### config.mk
export PLATFORM = asap7
export DESIGN_NAME = pulse_window_integrator
export DESIGN_NICKNAME = d
export VERILOG_FILES = /design/src/rtl/pulse_window_integrator.sv
export SDC_FILE = /design/constraint.sdc
export NUM_CORES = 1
export LEC_CHECK = 0
export BUFFER_PORTS_ARGS = -buffer_cell BUFx4_ASAP7_75t_R
export CAP_MARGIN = 20
export CORE_ASPECT_RATIO = 0.8
export CORE_UTILIZATION = 46
export CORNER = TC
export CTS_CLUSTER_SIZE = 14
export DETAILED_ROUTE_END_ITERATION = 16
export MAX_ROUTING_LAYER = M5
export PLACE_DENSITY = 0.68
export REMOVE_ABC_BUFFERS = 1
export SYNTH_ARGS = -nofsm -noshare
export SYNTH_HDL_FRONTEND = slang
export SYNTH_SLANG_ARGS = --single-unit
### constraint.sdc
# times in ps, capacitances in fF
create_clock -name clk -period 1180 [get_ports clk]
set_clock_uncertainty 10 [all_clocks]
set_input_delay 236 -clock clk [delete_from_list [all_inputs] [get_ports clk]]
set_output_delay 236 -clock clk [all_outputs]
set_load 1 [all_outputs]
### src/rtl/pulse_window_integrator.sv
// Pulse window integrator.
// On each rising edge of trig, waits a programmable number of cycles, then
// accumulates a programmable number of consecutive signed samples with
// saturating arithmetic. The result is presented with a one-cycle valid
// strobe. A trigger edge seen while a window is running is reported on
// trig_miss and otherwise ignored.
module pulse_window_integrator #(
  parameter int DIN_W = 16,
  parameter int SUM_W = 24,
  parameter int DLY_W = 8,
  parameter int LEN_W = 6
) (
  input  logic                    clk,
  input  logic                    rst,
  input  logic                    trig,
  input  logic signed [DIN_W-1:0] din,
  input  logic [DLY_W-1:0]        delay,
  input  logic [LEN_W-1:0]        win_len,
  output logic signed [SUM_W-1:0] sum_out,
  output logic                    sum_valid,
  output logic                    sat,
  output logic                    busy,
  output logic                    trig_miss
);

  localparam logic signed [SUM_W-1:0] SUM_MAX = {1'b0, {(SUM_W-1){1'b1}}};
  localparam logic signed [SUM_W-1:0] SUM_MIN = {1'b1, {(SUM_W-1){1'b0}}};

  typedef enum logic [1:0] {ST_IDLE, ST_DELAY, ST_INTEG} state_t;

  state_t                  state;
  state_t                  state_nxt;

  logic                    trig_a;
  logic                    trig_b;
  logic                    edge_det;

  logic [DLY_W-1:0]        dly_cnt;
  logic [LEN_W-1:0]        len_cnt;
  logic signed [SUM_W-1:0] acc;
  logic                    acc_sat;

  logic signed [SUM_W-1:0] din_ext;
  logic signed [SUM_W:0]   add_wide;
  logic signed [SUM_W-1:0] add_val;
  logic                    add_ovf;

  logic                    start;
  logic                    miss;
  logic                    finish;
  logic signed [SUM_W-1:0] res_val;
  logic                    res_sat;

  // The extra top bit of the wide sum disagrees with the sign bit exactly
  // when the SUM_W-bit signed add has overflowed.
  function automatic logic sum_overflow(input logic signed [SUM_W:0] v);
    return v[SUM_W] ^ v[SUM_W-1];
  endfunction

  // Clamp a one-bit-wider sum back into SUM_W bits, toward the true sign.
  function automatic logic signed [SUM_W-1:0] clamp_sum(input logic signed [SUM_W:0] v);
    if (sum_overflow(v)) begin
      return v[SUM_W] ? SUM_MIN : SUM_MAX;
    end
    return v[SUM_W-1:0];
  endfunction

  // Trigger history: two registered copies give the rising-edge detect.
  always_ff @(posedge clk or posedge rst) begin
    if (rst) begin
      trig_a <= 1'b0;
      trig_b <= 1'b0;
    end else begin
      trig_a <= trig;
      trig_b <= trig_a;
    end
  end

  assign edge_det = trig_a & ~trig_b;

  // State register.
  always_ff @(posedge clk or posedge rst) begin
    if (rst) begin
      state <= ST_IDLE;
    end else begin
      state <= state_nxt;
    end
  end

  // Next-state logic: zero delay skips DELAY, zero length skips INTEG.
  always_comb begin
    state_nxt = state;
    case (state)
      ST_IDLE: begin
        if (edge_det) begin
          if (delay != '0) begin
            state_nxt = ST_DELAY;
          end else if (win_len != '0) begin
            state_nxt = ST_INTEG;
          end
        end
      end
      ST_DELAY: begin
        if (dly_cnt <= DLY_W'(1)) begin
          state_nxt = (len_cnt != '0) ? ST_INTEG : ST_IDLE;
        end
      end
      ST_INTEG: begin
        if (len_cnt <= LEN_W'(1)) begin
          state_nxt = ST_IDLE;
        end
      end
      default: state_nxt = ST_IDLE;
    endcase
  end

  // Output/control decode: window start, missed edge, and result completion.
  always_comb begin
    busy    = (state != ST_IDLE);
    start   = (state == ST_IDLE) && edge_det;
    miss    = (state != ST_IDLE) && edge_det;
    finish  = 1'b0;
    res_val = '0;
    res_sat = 1'b0;
    case (state)
      ST_IDLE: begin
        if (edge_det && (delay == '0) && (win_len == '0)) begin
          finish = 1'b1;
        end
      end
      ST_DELAY: begin
        if ((dly_cnt <= DLY_W'(1)) && (len_cnt == '0)) begin
          finish = 1'b1;
        end
      end
      ST_INTEG: begin
        if (len_cnt <= LEN_W'(1)) begin
          finish  = 1'b1;
          res_val = add_val;
          res_sat = acc_sat | add_ovf;
        end
      end
      default: finish = 1'b0;
    endcase
  end

  // Saturating accumulate of the sign-extended sample.
  always_comb begin
    din_ext  = SUM_W'(din);
    add_wide = (SUM_W+1)'(acc) + (SUM_W+1)'(din_ext);
    add_val  = clamp_sum(add_wide);
    add_ovf  = sum_overflow(add_wide);
  end

  // Window counters and accumulator; settings are captured only at start.
  always_ff @(posedge clk or posedge rst) begin
    if (rst) begin
      dly_cnt <= '0;
      len_cnt <= '0;
      acc     <= '0;
      acc_sat <= 1'b0;
    end else if (start) begin
      dly_cnt <= delay;
      len_cnt <= win_len;
      acc     <= '0;
      acc_sat <= 1'b0;
    end else if (state == ST_DELAY) begin
      dly_cnt <= dly_cnt - DLY_W'(1);
    end else if (state == ST_INTEG) begin
      acc     <= add_val;
      acc_sat <= acc_sat | add_ovf;
      len_cnt <= len_cnt - LEN_W'(1);
    end
  end

  // Registered result, strobes; sum_out and sat hold between windows.
  always_ff @(posedge clk or posedge rst) begin
    if (rst) begin
      sum_out   <= '0;
      sat       <= 1'b0;
      sum_valid <= 1'b0;
      trig_miss <= 1'b0;
    end else begin
      sum_valid <= finish;
      trig_miss <= miss;
      if (finish) begin
        sum_out <= res_val;
        sat     <= res_sat;
      end
    end
  end

endmodule
Yosys cells after proc, flatten, opt, wreduce, memory -nomap -nowiden
Cells that the tools add are included.
{"block": "word_totals", "register_bits": 70, "inputBits": 33, "wordCells": 74}
{"block": "classes", "magnitude_cmp": 2, "n_mux": 30, "n_bitwise": 4, "n_reduce_logical": 17, "addsub": 3, "n_eq_ne": 7}
{"operator": "$mux W24", "count": 8}
{"operator": "$add A24 B16 Y25", "count": 1}
{"operator": "$mux W6", "count": 3}
{"operator": "$mux W8", "count": 2}
{"operator": "$logic_not A6 Y1", "count": 2}
{"operator": "$mux W2", "count": 6}
{"operator": "$reduce_bool A6 Y1", "count": 2}
{"operator": "$mux W1", "count": 9}
{"operator": "$le A8 B1 Y1 const B", "count": 1}
{"operator": "$logic_not A8 Y1", "count": 1}
{"operator": "$ne A2 B2 Y1 const B", "count": 4}
{"operator": "$reduce_bool A8 Y1", "count": 1}
{"operator": "$sub A8 B1 Y8 const B", "count": 1}
{"operator": "$le A6 B1 Y1 const B", "count": 1}
{"operator": "$pmux W2 S3", "count": 1}
{"operator": "$reduce_bool A2 Y1", "count": 3}
{"operator": "$sub A6 B1 Y6 const B", "count": 1}
{"operator": "$logic_and A1 B1 Y1", "count": 5}
{"operator": "$reduce_and A4 Y1", "count": 1}
{"operator": "$ne A3 B3 Y1 const B", "count": 1}
{"operator": "$pmux W1 S3", "count": 1}
{"operator": "$eq A2 B1 Y1 const B", "count": 1}
{"operator": "$eq A2 B2 Y1 const B", "count": 1}
{"operator": "$logic_not A2 Y1", "count": 1}
{"operator": "other kinds (5)", "count": 5}

Depth between registers and ports, before layout
Gate-level depths: netlist of run 1.
{"block": "depth", "word_depth": 7, "ltp_mapped": 16}

Worst setup path after synthesis of run 1
Ideal clock, no wire load.
{"block": "synth_timing", "path_type": "input-to-reg", "from": "input din[6]", "to": "register acc[16]", "setup_slack_ps": 469.6, "path_stages": 15, "arrival_time_ps": 678.8, "path_cell_list": "XNOR2x2 > AND2x4 > AO32x1 > AO21x2 > AO22x2 > OA211x2 > AO32x2 > OAI21x1 > AO21x1 > FAx1 > BUFx2 > AND2x2 > BUFx2 > AND3x1 > AO221x1"}
{"block": "synth_via", "elab_chain_cells": 7}
{"element": "start, declared", "line": "16", "source": "input logic signed [DIN_W-1:0] din,"}
{"element": "$add A24 B16 Y25 *", "line": "150", "source": "add_wide = (SUM_W+1)'(acc) + (SUM_W+1)'(din_ext);"}
{"element": "$mux W24 or $xor A1 B1 Y1 (tied branches)", "line": "63, 57"}
{"element": "$mux W24 or $mux W1 (tied branches)", "line": "62", "source": "if (sum_overflow(v)) begin"}
{"element": "$mux W24 *", "line": "65", "source": "return v[SUM_W-1:0];"}
{"element": "$mux W24 *", "line": "169", "source": "end else if (state == ST_INTEG) begin"}
{"element": "$mux W24 *", "line": "167", "source": "end else if (state == ST_DELAY) begin"}
{"element": "$mux W24 *", "line": "162", "source": "end else if (start) begin"}
{"element": "end signal, assigned", "line": "170", "source": "acc <= add_val;"}
{"element": "end, declared", "line": "40", "source": "logic signed [SUM_W-1:0] acc;"}
Every way passes the cells marked *; elsewhere a longest branch is shown, timed or not. The select of a mux whose other input is x is not followed.
A chain may end at the register's enable or synchronous reset.

Final worst setup path of run 1
{"block": "layout_timing", "from": "input din[5]", "to": "register sum_out[20]"}
{"block": "layout_via", "elab_chain_cells": 6}
{"element": "$add A24 B16 Y25 *", "line": "150"}
{"element": "$mux W24 or $xor A1 B1 Y1 (tied branches)", "line": "63, 57"}
{"element": "$mux W24 or $mux W1 (tied branches)", "line": "62"}
{"element": "$mux W24 *", "line": "65"}
{"element": "$mux W24 *", "line": "137", "source": "if (len_cnt <= LEN_W'(1)) begin"}
{"element": "$mux W24 *", "line": "125", "source": "case (state)"}
{"element": "end signal, assigned", "line": "187", "source": "sum_out <= res_val;"}
{"element": "end, declared", "line": "19", "source": "output logic signed [SUM_W-1:0] sum_out,"}
Marks and branches as above.

==> results of run 1 <==
-- layout make-up --
type / instances / area (sq um) / share of cell area
Tap cell: 80 / 2.33 / 0.0283
Sequential cell: 70 / 26.5 / 0.322
Tie cell: 70 / 3.06 / 0.0371
Multi-Input combinational cell: 345 / 39.4 / 0.477
Inverter: 73 / 3.24 / 0.0393
Clock inverter: 7 / 0.714 / 0.00866
Timing Repair Buffer: 62 / 6.30 / 0.0764
Clock buffer: 9 / 0.919 / 0.0111
-- critical path: stages --
cell and delay (ps):
BUFx4 27, XNOR2x1 31, AND2x4 27, AO32x1 27
AO21x2 31, AO22x2 33, OA211x2 37, AO32x2 43
OAI21x1 14, AO21x1 25, FAx1 137, AND2x2 68
AND3x1 64, AO221x1 36
-- cell families (layout without fill, tap and decap cells) --
logic type      Yosys count  after routing  share of synthesized area
fa+ha+maj                 8              8                     0.0170
xor+xnor                 50             50                      0.113
compound gates          155            155                      0.253
flops                    70             70                      0.372
buf+inv                  97            151                     0.0758
other cells               1             70                   0.000613
simple gates            132            132                      0.169
-- registers in the layout, summed over array words and instances (netlist names) --
name       flops
trig_b         1
len_cnt        6
acc_sat        1
state          2
sum_valid      1
trig_a         1
sat            1
acc           24
dly_cnt        8
sum_out       24
trig_miss      1
-- how the worst min path moves through the flow --
stage / to / startpoint / slack, ps / cells past startpoint
5_1_grt: trig_b / trig_a / 45 / 1
2_1_floorplan: trig_b / trig_a / 40 / 1
6_report: trig_b / trig_a / 42 / 1
3_5_place_dp: trig_b / trig_a / 44 / 1
4_1_cts: trig_b / trig_a / 43 / 1
3_3_place_gp: trig_b / trig_a / 44 / 1
-- cells in the final DEF, fill, tap and decap left out, drive strengths merged --
cell	Yosys	layout
INV	73	80
BUF	24	71
DFFASRHQN	70	70
TIEHI	1	70
AO21	44	44
XNOR2	39	39
AND2	29	29
AND3	28	28
AO32	20	20
NAND2	18	18
OA21	17	17
NOR2	17	17
AO221	17	17
OAI21	16	16
OR3	12	12
AOI21	11	11
XOR2	11	11
OR2	10	10
OAI22	8	8
AND4	8	8
OA211	7	7
OR4	6	6
AO22	6	6
MAJ	6	6
AOI211	3	3
AO211	2	2
AOI22	2	2
OR5	2	2
NAND3	2	2
FA	2	2
AO222	1	1
AOI221	1	1
-- per-stage QoR --
| step | worst slack, ps | cells | cell area (sq um) |
|---|---|---|---|
| 6_report | 375 | 716 | 82.4 |
| 5_1_grt | 364 | 716 | 82.4 |
| 4_1_cts | 380 | 716 | 82.4 |
| 3_5_place_dp | 304 | 700 | 80.8 |
| 3_3_place_gp | 328 | 700 | 80.8 |
| 2_1_floorplan | 390 | 558 | 72.2 |
-- routing by layer --
metal,vias to the layer above,share of wire
M7,-,0
M6,0,0
M5,0,0.027
M4,51,0.087
M3,328,0.47
M2,3027,0.41
M1,1946,-
-- where the power goes --
group          internal (uW)  leakage [uW]  switching [uW]  total [uW]
clock                   17.4       0.00197            30.4        47.8
combinational            132        0.0472             118         251
sequential               101        0.0112            30.0         131
total                    250        0.0604             179         429
==> flow_summary.yaml, run 1 <==
power:
  worst_ir_drop_vdd_mv: 1.39
  power.total_uw: 429
  power.static_leakage_uw: 0.0604
  power-per-cell-area_mw_per_mm2: 5200
timing:
  period_needed_ps: 805
  finalSetupTns_ps: 0
  timing.final.crit_share: 0.682
  worstMarginPinSlew_ps: 227
  worst_hold_slack_ps: 42.1
  timing.final.max_slew_violations: 0
  finalSetupViolations: 0
  grt_setup_unrepaired: "false"
  max_freq_mhz: 1240
  worst_slew_margin_rel: 0.291
  report.final.hold_viol_count: 0
worst_setup_path:
  cp-startpoint: "din[5]"
  reg2reg_to: "sum_out[20]"
  critical_path.max_fanout: 13
  worst_r2r_startpoint: "acc[5]"
  worst-r2r-cell-count: 13
  critical_path.endpoint_type: "register"
  crit_path_category: "input pin to register"
  required_ps: 1217
  critical_path_arrival_ps: 841
  rrSetupSlack_ps: 477
  start_kind: "input pin"
  critical_path.endpoint: "sum_out[20]"
synthesis:
  number_of_distinct_library_cells_after_synthesis: 45
  synthTopCellsByCount: "71 x INVx1, 70 x DFFASRHQNx1, 43 x AO21x1"
  ys_seq_elements: 70
  syn-mean-instance-area_sq_um: 0.139
  synthMostInstantiatedCell: "INVx1"
  synth.yosys.warnings: 1
  synth_area_leaders: "DFFASRHQNx1 37%, XNOR2x2 8.1%, AO21x1 5.3%, INVx1 4.4%, AO221x1 3.5%"
  post-synth-top-area-cell: "DFFASRHQNx1"
  netlist_instances: 513
  postSynth.topFlopCell: "DFFASRHQNx1"
  syn-cell-area_sq_um: 71.3
  async_reset_ff_frac: 1.00
  synth_top_area_frac: 0.372
  seq_area_frac_synth: 0.372
clock_tree:
  cts_root_buffer: "BUFx4"
  tritoncts.num_buffers: 9
  postCtsSetupBuffers: 0
  post_cts_hold_buffer_count: 0
  cts_resized: 0
  clock-sinks: 70
  tritoncts_clock_tree: "done"
  worstSkewPairLatency_ps: 66
  cts_max_level: 3
  clkTransAtPathRegs_ps: 27
  clock_tree.buffer_depth: 2
finish:
  fillCellCount: 806
  syn_to_final_growth_pct: 15.6
  diodes: 0
  drive_above_1_share: 0.321
  postLayoutCoreUtil: 0.550
  fin_nets: 666
placement:
  detailedPlacementHpwl_microns: 1120
  gp_congestion: 0.628
  port_buffers: 60
floorplanning:
  core_footprint_sq_um: 150
  dieHeight_microns: 13.1
  boundaryPins: 61
  core.rowCount: 40
  initial_core_util: 0.476
  design.die.area_sq_um: 209
  die_x_microns: 15.9
route:
  route.layer.m2.wl_microns: 633
  num_vias: 5352
  dr.first_iter.drc_count: 132
  detailed_routed_wire_length_on_m4_microns: 134
  first_pass_iters: 4
  drt-wirelength-per-cell_microns: 2.15
  via_per_inst: 7.47
  detail_route.wirelength_microns: 1540
  m3_length_microns: 727
  antenna_left: 0
  post-route-drc-count: 0
grt:
  grt_m3_use: 0.166
  grt_remaining_overflow: 0
  grt.m4_usage: 0.0316
  vias_in_the_first_global_route: 4832
  grt_first_pass_wirelength_microns: 2460
  global_route.peak_usage_layer: "M2"
  groute.layer.m2.usage: 0.233
  groute.usage.overall: 0.119
  largest_net_degree_at_the_start_of_global_routing: 71
worst_hold_path:
  worstHoldPathType: "register to register"
status:
  status: "complete, no violations"
job:
  max_cap_violations: 0
(Power assumes the default switching activity.)
==> inputs of run 2 (changes only) <==
Settings changed: PLACE_DENSITY 0.68 to 0.7.
Clock period 1180 ps to 690 ps, I/O delays scaled along.
==> run 2 against run 1 <==
Power grew 76%. Die area did not move. Register-to-register slack got worse by 380 ps. Clock-buffer cell count up 5. Core utilization increased by 0.67 points. Worst hold slack improved by 1.2 ps. Critical path type unchanged. Largest cell class unchanged. Highest routed layer unchanged.
==> flow_summary.yaml, run 2 (synthesis results as in run 1) <==
worst_setup_path:
  crit_path_category: "input pin to register"
  required_ps: 725
  critical_path.max_fanout: 12
  critical-path-max-stage-delay_ps: 76
  critical_path.endpoint_type: "register"
  critical_path_arrival_ps: 642
  start_kind: "input pin"
  timing.critical_path.cells: "BUFx4 > XNOR2x1 > AND2x4 > AO32x1 > AO21x2 > AO22x2 > OA211x2 > AO32x2 > OAI21x1 > AO21x1 > FAx1 > AND2x2 > BUFx3 > AND3x1 > AO221x1"
  critPathSlowestCell: "FAx1"
floorplanning:
  initial_core_util: 0.476
  design.die.area_sq_um: 209
  core_footprint_sq_um: 150
  boundaryPins: 61
  die_x_microns: 15.9
  dieHeight_microns: 13.1
  core.rowCount: 40
route:
  first_pass_iters: 4
  drt-wirelength-per-cell_microns: 2.08
  detailed_routed_wire_length_on_m4_microns: 152
  num_vias: 5324
  dr.first_iter.drc_count: 113
  via_per_inst: 7.37
  detail_route.wirelength_microns: 1500
  route.layer.m2.wl_microns: 603
  antenna_left: 0
  m3_length_microns: 709
  post-route-drc-count: 0
finish:
  syn_to_final_growth_pct: 17.0
  fillCellCount: 769
  drive_above_1_share: 0.327
  reg_top3: "acc (24), sum_out (24), dly_cnt (8)"
  postLayoutCoreUtil: 0.557
  fin_area_sq_um: 83.5
  fin_nets: 673
  final_cell_mix: "70 x INVx1, 70 x DFFASRHQNx1, 70 x TIEHIx1, 69 x BUFx4, 43 x AO21x1"
  diodes: 0
timing:
  report.final.hold_viol_count: 0
  period_needed_ps: 606
  finalSetupViolations: 0
  timing.final.max_slew_violations: 0
  worst_slew_margin_rel: 0.199
  timing.final.crit_share: 0.879
  worstMarginPinSlew_ps: 256
  grt_setup_unrepaired: "false"
  max_freq_mhz: 1650
power:
  power.total_uw: 756
  power-per-cell-area_mw_per_mm2: 9060
  worst_ir_drop_vdd_mv: 2.58
  power.static_leakage_uw: 0.0619
placement:
  detailedPlacementHpwl_microns: 1100
  gp_congestion: 0.613
  port_buffers: 60
  placed_cell_area_sq_um: 81.5
clock_tree:
  clkTransAtPathRegs_ps: 22
  clock_tree.buffer_depth: 2
  worstSkewPairLatency_ps: 65
  postCtsSetupBuffers: 0
  tritoncts_clock_tree: "done"
  tritoncts.num_buffers: 9
  cts_resized: 0
  clock-sinks: 70
  cts_root_buffer: "BUFx4"
  post_cts_hold_buffer_count: 0
  cts_max_level: 3
grt:
  largest_net_degree_at_the_start_of_global_routing: 71
  grt_remaining_overflow: 0
  vias_in_the_first_global_route: 4747
  grt_first_pass_wirelength_microns: 2390
  groute.usage.overall: 0.115
worst_hold_path:
  worstHoldPathType: "register to register"
job:
  max_cap_violations: 0
status:
  status: "complete, no violations"
run 2: report_power, final:
group          switching, uW  internal [uW]
registers               50.8            172
clock network           43.1           51.8
logic                    203            235
run 2: final timing paths:
kind	slack, ps	start	to	cells after the start
worst max-delay path	84	din[5]	acc[16]	15
worst min-delay path	43	trig_a	trig_b	1
worst max register to register	95	acc[5]	acc[16]	14
worst min register to register	43	trig_a	trig_b	1
max in group asynchronous	482	rst	acc[7]	3
min in group asynchronous	118	rst	dly_cnt[6]	3
run 2: metal layers:
layer	part of all wire	track usage	vias to the layer above
M2	0.40	0.222	2943
M5	0.023	0.0193	0
M1	-	-	1958
M3	0.47	0.165	373
M7	0	-	-
M6	0	-	0
M4	0.10	0.0291	50
run 2: through the flow:
stage          hold slack [ps]  setup WS (ps)  TNS (ps)  std cells
2_1_floorplan             40.1          -2.17     -14.8        558
3_3_place_gp              45.1           27.9         0        707
3_5_place_dp              45.5           17.5         0        707
4_1_cts                   45.2           87.6         0        722
5_1_grt                   45.6           71.0         0        722
6_report                  43.3           83.6         0        722
run 2: cell type report:
class	instances	area, sq um	area share
tap	80	2.33	0.0280
tie	70	3.06	0.0367
clock inverter	1	0.0875	0.00105
multi-input combinational	345	39.4	0.472
clock buffer	14	1.88	0.0225
timing repair buffer	69	6.97	0.0835
sequential	70	26.5	0.318
inverter	73	3.24	0.0388
run 2: worst max-delay path: cells and delay by family:
family,cells,cell delay (ps)
compound gates,8,234
simple gates,3,101
xor+xnor,1,31
fa+ha+maj,1,76
buf+inv,2,58
